**src/rtl/feature_packer_pkg.sv**
```systemverilog
// Shared definitions for the feature packer.
// Supplies the default channel geometry (TOTAL_NUM_CHANNEL, CHANNEL_WIDTH)
// when no shared constants header has defined them, plus the frame
// assembly FSM state type used by feature_packer.
`ifndef TOTAL_NUM_CHANNEL
`define TOTAL_NUM_CHANNEL 4
`endif
`ifndef CHANNEL_WIDTH
`define CHANNEL_WIDTH 2
`endif

package feature_packer_pkg;

  // FILL packs channels into the fill register; DISCARD drops the tail of an
  // over-long frame until its ch_last is seen.
  typedef enum logic {
    ST_FILL    = 1'b0,
    ST_DISCARD = 1'b1
  } pack_state_t;

  // Width of a counter indexing n slots (at least one bit).
  function automatic int idx_width(input int n);
    return (n > 1) ? $clog2(n) : 1;
  endfunction

endpackage

```
**src/rtl/frame_fifo2.sv**
```systemverilog
// Two-entry valid/ready FIFO holding packed feature frames.
// Ports:
//   clk, rst            clock, asynchronous active-high reset
//   in_valid/in_ready   write handshake; in_ready is registered (!full)
//   in_data             frame to write
//   out_valid/out_ready read handshake; out_valid is registered (!empty)
//   out_data            head entry, driven straight from a register
module frame_fifo2 #(
  parameter int W = 8
) (
  input  logic         clk,
  input  logic         rst,
  input  logic         in_valid,
  output logic         in_ready,
  input  logic [W-1:0] in_data,
  output logic         out_valid,
  input  logic         out_ready,
  output logic [W-1:0] out_data
);

  logic [1:0]   count_q, count_d;
  logic [W-1:0] head_q, tail_q;
  logic         in_ready_q, out_valid_q;
  logic         push, pop;

  assign push      = in_valid && in_ready_q;
  assign pop       = out_valid_q && out_ready;
  assign in_ready  = in_ready_q;
  assign out_valid = out_valid_q;
  assign out_data  = head_q;

  // NOTE: every variable written in always_comb gets a default first so no
  // latch is inferred on the paths that do not assign it.
  always_comb begin
    count_d = count_q;
    case ({push, pop})
      2'b10:   count_d = count_q + 2'd1;
      2'b01:   count_d = count_q - 2'd1;
      default: count_d = count_q;
    endcase
  end

  // Flags are computed from the next occupancy so they are registered yet
  // exact; in_ready therefore has no combinational path from out_ready.
  // NOTE: sequential state uses non-blocking assignments only, so every
  // register samples pre-edge values regardless of statement order.
  always_ff @(posedge clk or posedge rst) begin
    if (rst) begin
      count_q     <= '0;
      in_ready_q  <= 1'b0;
      out_valid_q <= 1'b0;
      // NOTE: the two data entries are reset too, because out_data is a
      // visible output that must read zero after reset.
      head_q      <= '0;
      tail_q      <= '0;
    end else begin
      count_q     <= count_d;
      in_ready_q  <= (count_d != 2'd2);
      out_valid_q <= (count_d != 2'd0);

      // Head loads the new frame when it becomes (or stays) the only entry,
      // otherwise it advances from the tail on a pop.
      if (push && (count_q == 2'd0 || (count_q == 2'd1 && pop)))
        head_q <= in_data;
      else if (pop && count_q == 2'd2)
        head_q <= tail_q;

      if (push && ((count_q == 2'd1 && !pop) || count_q == 2'd2))
        tail_q <= in_data;
    end
  end

endmodule

```
**src/rtl/feature_packer.sv**
```systemverilog
// Serial-to-parallel feature packer feeding hdc_sensor_fusion.
// Channels arrive one per ch_valid/ch_ready handshake and are packed MSB
// first (channel 0 in the top CH_W bits) into a fill register; a completed
// frame is pushed into a 2-entry FIFO whose head drives features_top.
// Ports:
//   clk, rst                  clock, asynchronous active-high reset
//   ch_valid/ch_ready         serial channel handshake (ch_ready registered)
//   ch_data, ch_last          channel value, end-of-frame marker
//   fout_valid/fout_ready     packed frame handshake (to fin_valid/fin_ready)
//   features_top              packed frame, NUM_CH*CH_W bits
//   frame_err                 one-cycle pulse on a short or long frame
//   frame_count               frames delivered, wraps modulo 2^CNT_W
module feature_packer
  import feature_packer_pkg::*;
#(
  parameter int NUM_CH = `TOTAL_NUM_CHANNEL,
  parameter int CH_W   = `CHANNEL_WIDTH,
  parameter int CNT_W  = 16
) (
  input  logic                   clk,
  input  logic                   rst,
  input  logic                   ch_valid,
  output logic                   ch_ready,
  input  logic [CH_W-1:0]        ch_data,
  input  logic                   ch_last,
  output logic                   fout_valid,
  input  logic                   fout_ready,
  output logic [NUM_CH*CH_W-1:0] features_top,
  output logic                   frame_err,
  output logic [CNT_W-1:0]       frame_count
);

  localparam int IDX_W = idx_width(NUM_CH);
  localparam int FW    = NUM_CH * CH_W;
  localparam logic [IDX_W-1:0] LAST_IDX = IDX_W'(NUM_CH - 1);

  pack_state_t      state_q;
  logic [IDX_W-1:0] cnt_q;
  logic [FW-1:0]    fill_q, frame_d;
  logic             accept, last_slot, push, pop;

  assign accept    = ch_valid && ch_ready;
  assign last_slot = (cnt_q == LAST_IDX);
  assign push      = accept && (state_q == ST_FILL) && last_slot;
  assign pop       = fout_valid && fout_ready;

  // The pushed frame must include the channel accepted this very cycle, so
  // the FIFO input is the fill register with the current slot overlaid.
  always_comb begin
    frame_d = fill_q;
    frame_d[(NUM_CH - 1 - int'(cnt_q)) * CH_W +: CH_W] = ch_data;
  end

  always_ff @(posedge clk or posedge rst) begin
    if (rst) begin
      state_q     <= ST_FILL;
      cnt_q       <= '0;
      fill_q      <= '0;
      frame_err   <= 1'b0;
      frame_count <= '0;
    end else begin
      frame_err <= 1'b0;
      if (pop)
        frame_count <= frame_count + CNT_W'(1);

      if (accept) begin
        case (state_q)
          ST_FILL: begin
            fill_q <= frame_d;
            if (last_slot) begin
              // Full frame pushed either way; missing ch_last means the
              // rest of this frame must be dropped.
              cnt_q <= '0;
              if (!ch_last) begin
                frame_err <= 1'b1;
                state_q   <= ST_DISCARD;
              end
            end else if (ch_last) begin
              // Short frame: the partial contents are simply abandoned.
              frame_err <= 1'b1;
              cnt_q     <= '0;
            end else begin
              cnt_q <= cnt_q + IDX_W'(1);
            end
          end
          ST_DISCARD: begin
            if (ch_last) begin
              state_q <= ST_FILL;
              cnt_q   <= '0;
            end
          end
          default: state_q <= ST_FILL;
        endcase
      end
    end
  end

  frame_fifo2 #(
    .W (FW)
  ) u_fifo (
    .clk       (clk),
    .rst       (rst),
    .in_valid  (push),
    .in_ready  (ch_ready),
    .in_data   (frame_d),
    .out_valid (fout_valid),
    .out_ready (fout_ready),
    .out_data  (features_top)
  );

endmodule

```
**config.mk**
```make
export PLATFORM = ihp-sg13g2
export DESIGN_NAME = feature_packer
export DESIGN_NICKNAME = d
export VERILOG_FILES = /design/src/rtl/feature_packer_pkg.sv /design/src/rtl/frame_fifo2.sv /design/src/rtl/feature_packer.sv
export SDC_FILE = /design/constraint.sdc
export NUM_CORES = 1
export LEC_CHECK = 0
export BUFFER_PORTS_ARGS = -buffer_cell sg13g2_buf_1
export CAP_MARGIN = 20
export CORE_ASPECT_RATIO = 1.25
export CORE_MARGIN = 20
export CORE_UTILIZATION = 55
export CTS_CLUSTER_DIAMETER = 60
export CTS_CLUSTER_SIZE = 5
export DETAILED_ROUTE_END_ITERATION = 7
export PLACE_DENSITY = 0.79
export SYNTH_ARGS = -nofsm -noshare
export SYNTH_HDL_FRONTEND = slang
export SYNTH_SLANG_ARGS = --single-unit
```
**constraint.sdc**
```tcl
create_clock -name clk -period 1.4 [get_ports clk]
set_input_delay 0 -clock clk [delete_from_list [all_inputs] [get_ports clk]]
set_output_delay 0 -clock clk [all_outputs]
set_load 0.01 [all_outputs]
```
== Word-level counts from Yosys, hierarchy flattened ==
Cells that the tools add are included.
Word-level totals
  bits in registers: 48
  memory bits (writable): 0
  bits in read-only memories: 0
  input port bits: 7
  word-level logic and storage cells: 59
  memories kept: 0
  latch bits: 0
  output and inout bits: 27
Cells by class
  order comparisons: 0
  bitwise operators: 1
  reductions and logical operators: 18
  equal/unequal tests: 7
  multipliers: 0
  add/sub/neg operators: 6
  div/mod/pow operators: 0
  multiplexer cells: 15
  shift-type cells: 2
Operators by type and width (number)
  4-bit negation with 33-bit output: 1
  2-bit by 33-bit variable shift with 8-bit output, first input constant: 1
  2-bit by 33-bit variable part select with 8-bit output: 1
  16-bit by 1-bit adder with 16-bit output, second input constant: 1
  8-bit two-way mux: 2
  1-bit logical AND: 10
  8-bit bitwise mux: 1
  2-bit one-hot mux with 2 select lines: 2
  2-bit equality test, second input constant: 3
  1-bit two-way mux: 6
  2-bit two-way mux: 3
  2-bit by 1-bit adder with 2-bit output, second input constant: 2
  2-bit by 1-bit equality test with 1-bit output, second input constant: 2
  2-bit inequality test, second input constant: 2
  2-bit AND reduction: 2
  2-bit nonzero test: 2
  2-bit by 2-bit subtractor with 3-bit output, first input constant: 1
  2-bit logical NOT: 1
  1-bit logical OR: 2
  1-bit one-hot mux with 2 select lines: 1
  2-bit by 1-bit subtractor with 2-bit output, second input constant: 1
  1-bit logical NOT: 1
  1-bit inverter: 1

== Depth between registers and ports, before layout ==
Gate-level depths: netlist (run 1).
  depth after elaboration: 7
  mapped depth: 6
  depth with buffers taken out: 4

== By module ==
Synthesis (run 1) repeated with hierarchy kept, for this count alone.
Unflattened totals
  cells, all modules: 177
  area, all modules: 3980.7 µm²
By module, submodules not included
  feature_packer: area each 2324.2 µm², times used 1, cells each 109, sequential area each 1371.7 µm²
  frame_fifo2: area each 1656.4 µm², times used 1, cells each 68, sequential area each 979.8 µm²

== Worst setup path after synthesis (run 1) ==
Ideal clock, no wire load.
  kind: register to register
  start point: register frame_count[0]
  end point: register frame_count[12]
  path buffers: 0
  setup time: 0.123 ns
  arrival time: 0.958 ns
  path slack: 0.319 ns
  cell stages (with the launch flop): 5
  data required time: 1.277 ns
  period minus slack after synthesis: 1.081 ns
  cells stage by stage: dfrbpq_1 -> nand4_1 -> nor3_2 -> nand4_1 -> xnor2_1
On the way
  cells in the longest elaborated chain, start to end: 1
RTL lines
  start, declared: line feature_packer.sv:30  | output logic [CNT_W-1:0] frame_count
  start signal, assigned: line feature_packer.sv:64  | frame_count <= frame_count + CNT_W'(1);
  16-bit by 1-bit adder with 16-bit output: line feature_packer.sv:64
Every way passes these cells.
A chain may end at the register's enable or synchronous reset.

== Final worst setup path (run 1) ==
  start point: register cnt_q[0]
  end point: register u_fifo.head_q[3] (netlist: u_fifo.out_data[3])
On the way
  cells in the longest elaborated chain, start to end: 5
  elaborated cells on any way between the ends: 11
  those cells by class: 2 x add/sub; 1 x eq/ne; 2 x shift; 2 x mux; 4 x reduce/logical
RTL lines
  start, declared: line feature_packer.sv:38  | logic [IDX_W-1:0] cnt_q;
  start signal, assigned: line feature_packer.sv:83  | cnt_q <= cnt_q + IDX_W'(1);
  2-bit by 2-bit subtractor with 3-bit output or 2-bit equality test (tied branches): line feature_packer.sv:51, feature_packer.sv:43
  4-bit negation with 33-bit output or 1-bit logical AND (tied branches): line feature_packer.sv:51, feature_packer.sv:44
  2-bit by 33-bit variable part select with 8-bit output (tied with other cells): line feature_packer.sv:51  | frame_d[(NUM_CH - 1 - int'(cnt_q)) * CH_W +: CH_W] = ch_data;
  8-bit bitwise mux or 1-bit logical AND (tied branches): line feature_packer.sv:51, frame_fifo2.sv:63
  8-bit two-way mux or 2-bit nonzero test (tied branches)
  end signal, assigned: line frame_fifo2.sv:64  | head_q <= in_data;
  end signal, assigned: line frame_fifo2.sv:66  | head_q <= tail_q;
  end, declared: line frame_fifo2.sv:22  | logic [W-1:0] head_q, tail_q;
Parallel ways exist; a longest one is shown, timed or not.

==> summary.md, run 1 <==
| Metric | Value |
|---|---|
| Setup bufs post-CTS | `0` |
| Synth Register Bits | `48` |
| Routed WL | `6.23 mm` |
| CTS buffer count | `9` |
| Setup TNS | `0 ps` |
| Synth warn | `1` |
| Worst slew pin tran | `257 ps` |
| Flop-to-flop setup slack | `170 ps` |
| Tmin final | `1230 ps` |
| WP data required | `1510 ps` |
| Cell Count, Final, Fillers Out | `251` |
| Post-route cell area | `4580 µm²` |
| RSZ-0062 raised after global routing | `no` |
| Per-cell routed wire length | `24.8 µm` |
| Count leader, synth | `dfrbpq_1` |
| Critical Path End | `u_fifo.out_data[3]$_DFFE_PP0P_` |
| PD cells | `899 nW/µm²` |
| Syn avg cell area | `20.8 µm²` |
| Via Count | `1,545` |
| Placed cells | `242` |
| Max Fanout on Critical Path | `8` |
| Global-route wire length before repair | `9.94 mm` |
| Tapcells | `0` |
| LEAKAGE | `194 nW` |
| Die height | `137 µm` |
| Max stage delay on crit path | `280 ps` |
| CP endpoint kind | `flop` |
| Commonest register cell after synthesis | `dfrbpq_1` |
| Die width | `118 µm` |
| CP max-delay cell | `and4_1` |
| Layout cell share with drive strength beyond 1 | `5.58%` |
| Clk sink count | `48` |
| Max Clk Rate | `0.810 GHz` |
| Share of the synthesized area in the top cell type | `56.3%` |
| Synthesized cell area | `4170 µm²` |
| Tot GR Track Use | `5.45%` |
| FF-to-FF End | `u_fifo.out_data[3]$_DFFE_PP0P_` |
| Dpl hpwl | `4.83 mm` |
| Iteration-0 DRC Markers | `56` |
| Clock H-tree levels | `3` |
| Synthesized Nets | `208` |
| Max VDD drop | `4.84 mV` |
| I/O Buffers | `33` |
| Largest net degree at the start of global routing | `9` |
| Count of maximum capacitance violations | `0` |
| RR Startpoint | `cnt_q[0]$_DFFE_PP0P_` |
| Clock Latency Late Sink | `230 ps` |
| GP Congestion | `0.498` |
| Row count | `25` |
| Nets@finish | `260` |
| Layout overhead on the synthesized area | `9.65%` |
| Final Util | `62.7%` |
| Top cells by area, synth | `dfrbpq_1, mux2_1, xnor2_1` |
| Hold Crit Class | `input port to flop` |
| Die footprint | `16,200 µm²` |
| Post-Syn Instances | `201` |
| Pins Over Slew Limit | `0` |
| Final Hold Viols | `0` |
| Outcome | `finished clean` |
| Total gr overflow | `0` |
| Netlist cell types | `26` |
| CP arrival | `1350 ps` |
| Clk_skew | `3.60 ps` |
| Hold_buf cts | `0` |
| CTS tree | `built` |
| Drt pass-1 iters | `4` |
| Vias per inst | `6.16` |
| Worst-path clk slew | `40 ps` |
| Max-fanout violation count | `0` |
| Crit path cell chain | `nor2b_1 -> and4_1 -> buf_1 -> a221oi_1 -> or3_1` |
| Critical path launch point type | `flop` |
| Top post-synthesis cells by count | `dfrbpq_1, mux2_1, xnor2_1` |
| Hold WS | `42.5 ps` |
| Final period util | `88.1%` |
| # DRC | `0` |
| Worst r2r path cells | `5` |
| Clock Path Buffers | `2` |
| Rel. slew slack | `89.7%` |
| Initial core utilization | `57.1%` |
| Worst Setup SP | `cnt_q[0]$_DFFE_PP0P_` |
| Final setup violation count | `0` |
| Core Region | `7300 µm²` |
| Final antenna-violating net count | `0` |
| Initial antenna violation count | `0` |
| Sequential share of the synthesized area | `56.3%` |
| Post-CTS sizing | `0` |
| Leading area contributor after synthesis | `dfrbpq_1` |
| Clk Tree Root Cell | `buf_4` |
| IO Count | `34` |
| Ant diodes | `0` |
| Vias in the first global route | `1,597` |
| Dpl cell area | `4450 µm²` |
| WS Path Type | `flop to flop` |
## layout by cell type (no fill, tap or decap), drive strengths merged, types with 3 or more instances in the layout
cell type   n
buf        59
dfrbpq     48
mux2       25
xnor2      16
and2       13
and3       11
inv        11
a221oi     10
nand2       9
nor2        9
or3         8
o21ai       6
nand4       5
nand3       5
xor2        4
nor2b       3
nand2b      3
## cell families after synthesis
family,synth area share (%)
XOR/XNOR,6.96
flip-flops,56.3
AO/OA/AOI/OAI,5.00
multiplexers,10.9
buffers and inverters,3.74
AND/OR/NAND/NOR,17.1
## worst max-delay path, delay by kind of cell, from the launching register on
family                 cells  cell delay, ps
AND/OR/NAND/NOR            3             590
flip-flops                 1             240
buffers and inverters      1             190
AO/OA/AOI/OAI              1             100
## sequential cells by signal, indices dropped and copies added (netlist names)
name	cells
state_q	1
cnt_q	2
frame_count	16
frame_err	1
u_fifo.in_ready	1
u_fifo.out_valid	1
u_fifo.count_q	2
u_fifo.tail_q	8
fill_q	8
u_fifo.out_data	8
## area by class of cell
class / instances / area [µm²]
fillers: 367 / 2730
clock buffers: 9 / 131
repair buffers: 50 / 368
flip-flops and latches: 48 / 2350
multi-input cells: 133 / 1670
inverters: 11 / 59.9
## how the worst min path moves through the flow
stage,from,slack (ps),cells past startpoint,to
after floorplan,ch_data[0],130,1,fill_q[0]$_DFFE_PP0P_
after CTS,fout_ready,30,3,frame_count[0]$_DFFE_PP0P_
after global placement,frame_err$_DFF_PP0_,250,1,frame_err
after global routing,ch_data[1],30,2,fill_q[1]$_DFFE_PP0P_
after detailed placement,frame_err$_DFF_PP0_,240,1,frame_err
final,fout_ready,40,3,frame_count[2]$_DFFE_PP0P_
## metrics by stage
stage          power [W]  setup WS (ps)
2_1_floorplan    0.00336            319
3_3_place_gp     0.00362            209
3_5_place_dp     0.00365            174
4_1_cts          0.00416            169
5_1_grt          0.00431           94.9
6_report         0.00412            166
## metal layers
layer	global-route usage, %	vias up	wire [µm]
Metal5	0	-	0
Metal4	0	0	94
Metal3	7.44	26	2500
Metal2	15.3	679	3640
Metal1	-	840	-
## power by group
| group | switching, W | internal (W) | total [W] |
|---|---|---|---|
| clock | 0.000266 | 0.000236 | 0.000503 |
| combinational | 0.000479 | 0.000479 | 0.000959 |
| sequential | 0.000201 | 0.00245 | 0.00265 |
| total | 0.000947 | 0.00317 | 0.00412 |
(Power assumes the default switching activity.)
==> run 2, diff against run 1 <==
--- a/config.mk
+++ b/config.mk
@@ -9,11 +9,11 @@
 export CAP_MARGIN = 20
 export CORE_ASPECT_RATIO = 1.25
 export CORE_MARGIN = 20
-export CORE_UTILIZATION = 55
+export CORE_UTILIZATION = 51
 export CTS_CLUSTER_DIAMETER = 60
 export CTS_CLUSTER_SIZE = 5
 export DETAILED_ROUTE_END_ITERATION = 7
-export PLACE_DENSITY = 0.79
+export PLACE_DENSITY = 0.77
 export SYNTH_ARGS = -nofsm -noshare
 export SYNTH_HDL_FRONTEND = slang
 export SYNTH_SLANG_ARGS = --single-unit
==> constraint.sdc (replaced) <==
create_clock -name clk -period 1.1 [get_ports clk]
set_input_delay 0 -clock clk [delete_from_list [all_inputs] [get_ports clk]]
set_output_delay 0 -clock clk [all_outputs]
set_load 0.01 [all_outputs]
==> summary.md, run 2 (synthesis gave the netlist of run 1 again) <==
| Metric | Value |
|---|---|
| Clock H-tree levels | `3 (unchanged)` |
| Dpl cell area | `4550 µm² (+2.4%)` |
| Clock share of power | `12.0% (-0.2 points)` |
| Post-route cell area | `4720 µm² (+3.1%)` |
| PD cells | `1120 nW/µm² (+25%)` |
| Metal2 WL | `3.45 mm (-5.2%)` |
| Flop-to-flop setup slack | `80 ps (-90 ps)` |
| Final period util | `93.1% (+4.9 points)` |
| Sw frac | `23.0% (about the same)` |
| Ant diodes | `0 (unchanged)` |
| Iteration-0 DRC Markers | `69 (+23%)` |
| Worst r2r path cells | `5 (unchanged)` |
| Hold Crit Class | `input port to flop` |
| Die height | `141 µm (+2.7%)` |
| Routed WL | `6.19 mm (-0.58%)` |
| Min-delay src | `ch_data[1]` |
| Outcome | `finished clean` |
| Clock Latency Late Sink | `230 ps (about the same)` |
| Uppermost layer routed | `Metal4` |
| Metal4 wire len | `107 µm (+14%)` |
| Critical path launch point type | `flop` |
| Switching pwr | `0.00122 W (+29%)` |
| Worst hold path endpoint | `fill_q[1]$_DFFE_PP0P_` |
| Metal3 WL post-DR | `2.63 mm (+5.6%)` |
| Clk_skew | `7.16 ps (+3.56 ps)` |
| CP arrival | `1130 ps (-220 ps)` |
| Number of flip-flops in the largest register | `16 (unchanged)` |
| Final Hold Viols | `0 (unchanged)` |
| Sequential share of power | `63.3% (-1.2 points)` |
| Hold_buf cts | `0 (unchanged)` |
| FF-to-FF End | `u_fifo.out_data[1]$_DFFE_PP0P_` |
| Max stage delay on crit path | `260 ps (-20 ps)` |
| Crit path cell chain | `nor2b_1 -> and4_2 -> buf_1 -> a221oi_1 -> or3_1` |
| RSZ-0062 raised after global routing | `no` |
| CTS tree | `built` |
| Via Count | `1,553 (+0.52%)` |
| WP data required | `1210 ps (-300 ps)` |
| Worst Setup SP | `cnt_q[0]$_DFFE_PP0P_` |
| Clock Path Buffers | `2 (unchanged)` |
| Layout cell share with drive strength beyond 1 | `7.87% (+2.3 points)` |
| Final setup violation count | `0 (unchanged)` |
| Tot GR Track Use | `5.35% (-0.096 points)` |
| Clk sink count | `48 (unchanged)` |
| Initial core utilization | `52.7% (-4.5 points)` |
| CTS buffer count | `9 (unchanged)` |
| Dpl hpwl | `4.97 mm (+3.0%)` |
| Final antenna-violating net count | `0 (unchanged)` |
| Pins Over Slew Limit | `0 (unchanged)` |
| # DRC | `0 (unchanged)` |
| Largest net degree at the start of global routing | `9 (unchanged)` |
| Setup TNS | `0 ps (unchanged)` |
| Max Clk Rate | `0.977 GHz (+21%)` |
| Nets@finish | `276 (+6.2%)` |
| IO Count | `34 (unchanged)` |
| CP max-delay cell | `and4_2` |
| Gate power share | `24.7% (+1.4 points)` |
| Die footprint | `17,100 µm² (+5.3%)` |
| CP endpoint kind | `flop` |
| Biggest register | `frame_count` |
| Worst slew pin tran | `224 ps (-33.0 ps)` |
| Die width | `121 µm (+2.5%)` |
| WS Path Type | `flop to flop` |
| Tapcells | `0 (unchanged)` |
| Max VDD drop | `8.87 mV (+83%)` |
| Drt pass-1 iters | `4 (unchanged)` |
| Total gr overflow | `0 (unchanged)` |
| Max Fanout on Critical Path | `7 (-1)` |
| GP Congestion | `0.477 (-4.2%)` |
| Hold Path Depth | `2 (-1)` |
| LEAKAGE | `223 nW (+15%)` |
| RR Startpoint | `cnt_q[0]$_DFFE_PP0P_` |
| Pint | `0.00408 W (+29%)` |
| Tmin final | `1020 ps (-210 ps)` |
| Vias per inst | `5.82 (-5.5%)` |
| Row count | `26 (+4.0%)` |
| Count of maximum capacitance violations | `0 (unchanged)` |
| Initial antenna violation count | `0 (unchanged)` |
| Clk Tree Root Cell | `buf_4` |
| I/O Buffers | `33 (unchanged)` |
| Global-route wire length before repair | `9.92 mm (-0.22%)` |
| Worst-path clk slew | `40 ps (about the same)` |
| Per-cell routed wire length | `23.2 µm (-6.5%)` |
| Vias in the first global route | `1,650 (+3.3%)` |
| Layout overhead on the synthesized area | `13.0%` |
| Commonest non-fill, non-tap cell in the layout | `buf_1` |
| Most frequent cells in the layout | `buf_1, dfrbpq_1, mux2_1, xnor2_1, and2_1` |
| Core Region | `7930 µm² (+8.5%)` |
| Rel. slew slack | `91.1% (+1.3 points)` |
| Max-fanout violation count | `0 (unchanged)` |
-- run 2: metal layers --
layer	up-vias	track usage (%)
Metal1	874	-
Metal2	651	14.2
Metal3	28	7.97
Metal4	0	0
Metal5	-	0
-- run 2: worst max path at each step --
stage	depth (start not counted)	slack [ps]	to
2_1_floorplan	4	20	frame_count[12]$_DFFE_PP0P_
5_1_grt	6	3	frame_count[12]$_DFFE_PP0P_
3_5_place_dp	5	40	u_fifo.out_data[7]$_DFFE_PP0P_
3_3_place_gp	5	70	u_fifo.out_data[1]$_DFFE_PP0P_
4_1_cts	5	30	u_fifo.out_data[7]$_DFFE_PP0P_
6_report	5	80	u_fifo.out_data[1]$_DFFE_PP0P_
-- run 2: power by group through the flow --
stage / sequential [W] / clock (W) / combinational [W]
floorplan: 0.00339 / 0 / 0.000886
global placement: 0.00337 / 0 / 0.00130
detailed placement: 0.00339 / 0 / 0.00132
CTS: 0.00336 / 0.000657 / 0.00133
global route: 0.00340 / 0.000714 / 0.00147
finish: 0.00335 / 0.000635 / 0.00131
-- run 2: area by class of cell --
cell class | instances | area (µm²)
flip-flops and latches | 48 | 2350
multi-input cells | 133 | 1670
fillers | 424 | 3210
repair buffers | 66 | 504
inverters | 11 | 59.9
clock buffers | 9 | 131
-- run 2: what timing repair did --
item                                    in CTS  in global routing
endpoints found under the setup margin       0                 18
hold endpoints to repair                     0                  0
resized for setup                            0                  4
setup buffers                                0                  3
-- run 2: worst max-delay path, delay by kind of cell, from the launching register on --
family          cells  cell delay (ps)
compound gates      1               80
flops               1              180
simple gates        3              510
buf+inv             1              140
-- run 2: per-stage QoR --
step	hold slack, ps	setup WS, ps	total power (W)	instances	utilization [%]
after floorplan	131	19.2	0.00428	201	-
after global placement	241	65.3	0.00467	255	57.4
after detailed placement	241	41.8	0.00471	255	57.4
after CTS	33.8	31.4	0.00535	264	59.1
after global routing	23.5	2.62	0.00558	267	59.5
final	38.8	76.2	0.00530	267	59.5
==> run 3, diff against run 2 <==
--- a/config.mk
+++ b/config.mk
@@ -10,10 +10,12 @@
 export CORE_ASPECT_RATIO = 1.25
 export CORE_MARGIN = 20
 export CORE_UTILIZATION = 51
+export CTS_BUF_LIST = sg13g2_buf_4 sg13g2_buf_8 sg13g2_buf_16
 export CTS_CLUSTER_DIAMETER = 60
 export CTS_CLUSTER_SIZE = 5
 export DETAILED_ROUTE_END_ITERATION = 7
 export PLACE_DENSITY = 0.77
+export SETUP_SLACK_MARGIN = 0.4
 export SYNTH_ARGS = -nofsm -noshare
 export SYNTH_HDL_FRONTEND = slang
 export SYNTH_SLANG_ARGS = --single-unit
==> summary.md, run 3 (synthesis gave the netlist of run 1 again) <==
| Metric | Value |
|---|---|
| CP arrival | `1140 ps (about the same)` |
| Die height | `141 µm (unchanged)` |
| Clock Path Buffers | `2 (unchanged)` |
| Dpl cell area | `4530 µm² (-0.48%)` |
| WP depth | `5 (unchanged)` |
| Via Count | `1,726 (+11%)` |
| RSZ-0062 raised after global routing | `yes` |
| Row count | `26 (unchanged)` |
| Total gr overflow | `0 (unchanged)` |
| Routed WL | `6.92 mm (+12%)` |
| Count of maximum capacitance violations | `0 (unchanged)` |
| Worst slew pin tran | `234 ps (+9.86 ps)` |
| Top delay family on crit path | `simple AND/OR/NAND/NOR gates` |
| WS Path Type | `flop to flop` |
| Crit path cell chain | `nor2b_2 -> and4_2 -> buf_8 -> a221oi_1 -> or3_1` |
| Tmin final | `1020 ps (-1.77 ps)` |
| Final period util | `92.9% (-0.16 points)` |
| Tapcells | `0 (unchanged)` |
| Final antenna-violating net count | `0 (unchanged)` |
| Hold_buf cts | `0 (unchanged)` |
| Layout overhead on the synthesized area | `24.0%` |
| Max VDD drop | `10.9 mV (+23%)` |
| Clk_skew | `5.31 ps (-1.85 ps)` |
| IO Count | `34 (unchanged)` |
| Largest net degree at the start of global routing | `9 (unchanged)` |
| LEAKAGE | `208 nW (-6.8%)` |
| Clock H-tree levels | `3 (unchanged)` |
| Most frequent cells in the layout | `buf_1, dfrbpq_1, mux2_1, inv_1, xnor2_1` |
| Worst r2r path cells | `5 (unchanged)` |
| Hold Path Depth | `2 (unchanged)` |
| Buffer and inverter count on the worst path | `1 (unchanged)` |
| Ant diodes | `0 (unchanged)` |
| Hold Crit Class | `input port to flop` |
| # DRC | `0 (unchanged)` |
| CTS tree | `built` |
| Per-cell routed wire length | `23.5 µm (+1.2%)` |
| Vias per inst | `5.85 (+0.59%)` |
| Critical path launch point type | `flop` |
| Rel. slew slack | `90.7% (-0.39 points)` |
| Post-route cell area | `5170 µm² (+9.7%)` |
| CP max-delay cell | `and4_2` |
| Hold WS | `23.1 ps (-15.7 ps)` |
| Fillers | `377 (-11%)` |
| Tot GR Track Use | `5.83% (+0.48 points)` |
| Max Clk Rate | `0.978 GHz (+0.17%)` |
| Initial antenna violation count | `0 (unchanged)` |
| Vias in the first global route | `1,804 (+9.3%)` |
| I/O Buffers | `33 (unchanged)` |
| CP endpoint kind | `flop` |
| Drt pass-1 iters | `4 (unchanged)` |
| WP data required | `1220 ps (about the same)` |
| Final Hold Viols | `0 (unchanged)` |
| Iteration-0 DRC Markers | `41 (-41%)` |
| Die footprint | `17,100 µm² (unchanged)` |
| Initial core utilization | `52.7% (unchanged)` |
| GP Congestion | `0.473 (-0.71%)` |
| Nets@finish | `297 (+7.6%)` |
| Max stage delay on crit path | `270 ps (about the same)` |
| Final setup violation count | `0 (unchanged)` |
| Number of flip-flops in the largest register | `16 (unchanged)` |
| Worst-path clk slew | `50 ps (about the same)` |
| Die width | `121 µm (unchanged)` |
| Commonest non-fill, non-tap cell in the layout | `buf_1` |
| Clk sink count | `48 (unchanged)` |
| Dpl hpwl | `4.93 mm (-0.81%)` |
| Pins Over Slew Limit | `0 (unchanged)` |
| Global-route wire length before repair | `10.9 mm (+9.5%)` |
| Outcome | `finished clean` |
| Clock Latency Late Sink | `230 ps (about the same)` |
| Clk Tree Root Cell | `buf_4` |
| Max Fanout on Critical Path | `8 (+1)` |
| Final Util | `65.3% (+5.8 points)` |
| Setup TNS | `0 ps (unchanged)` |
| Core Region | `7930 µm² (unchanged)` |
| Biggest register | `frame_count` |
| PD cells | `1110 nW/µm² (-1.2%)` |
| Layout cell share with drive strength beyond 1 | `21.0% (+13 points)` |
| Max-fanout violation count | `0 (unchanged)` |
| CTS buffer count | `9 (unchanged)` |
| Total chip power | `0.00574 W (+8.4%)` |
run 3: cell types whose count changed in the layout (fill, tap and decap cells not counted), moves of 2 or more:
cell      change
nand2_1       -6
dfrbpq_2      +7
nand2_2       +6
nor2_1        -3
nor2b_1       -2
dfrbpq_1      -7
buf_8        +12
buf_2         +7
inv_1         +6
nor2b_2       +2
buf_1         +3
nor2_2        +3
run 3: metrics by stage:
step,setup slack [ps],std cells
floorplan,105,201
global placement,79.3,249
detailed placement,32.3,249
CTS,93.4,290
global route,11.5,295
finish,78.0,295
run 3: layer usage:
layer   track usage (%)  up-vias  wire (µm)
Metal1                -      924          -
Metal2             15.5      786       3840
Metal3             8.59       16       2970
Metal4                0        0        113
Metal5                0        -          0
run 3: worst paths after layout:
check / from / to / slack (ps)
setup / recovery: cnt_q[0]$_DFFE_PP0P_ / u_fifo.out_data[7]$_DFFE_PP0P_ / 80
hold / removal: ch_data[0] / fill_q[0]$_DFFE_PP0P_ / 20
setup reg to reg: cnt_q[0]$_DFFE_PP0P_ / u_fifo.out_data[7]$_DFFE_PP0P_ / 80
hold reg to reg: frame_count[15]$_DFFE_PP0P_ / frame_count[15]$_DFFE_PP0P_ / 290
max in group asynchronous: rst / frame_count[15]$_DFFE_PP0P_ / 690
min in group asynchronous: rst / u_fifo.out_valid$_DFF_PP0_ / 40
run 3: power by group:
part | switching, W | internal (W)
registers | 0.000223 | 0.00314
logic | 0.000774 | 0.000900
clock network | 0.000388 | 0.000320
total | 0.00138 | 0.00436
run 3: repair_timing:
action,in CTS,in global routing
pin swaps,10,9
setup buffers,25,5
resized for setup,22,21
setup endpoints to repair,46,49
endpoints found under the hold margin,0,0
run 3: final cells by class:
type / count / area (µm²) / share of cell area (%)
inverters: 11 / 61.7 / 1.19
multi-input cells: 133 / 1720 / 33.3
clock inverters: 7 / 38.1 / 0.736
repair buffers: 87 / 858 / 16.6
flip-flops and latches: 48 / 2360 / 45.7
clock buffers: 9 / 131 / 2.52
run 3: worst register-to-register path, stage by stage (launching register included):
cell	delay, ps
dfrbpq_2	200
nor2b_2	110
and4_2	270
buf_8	120
a221oi_1	80
or3_1	150
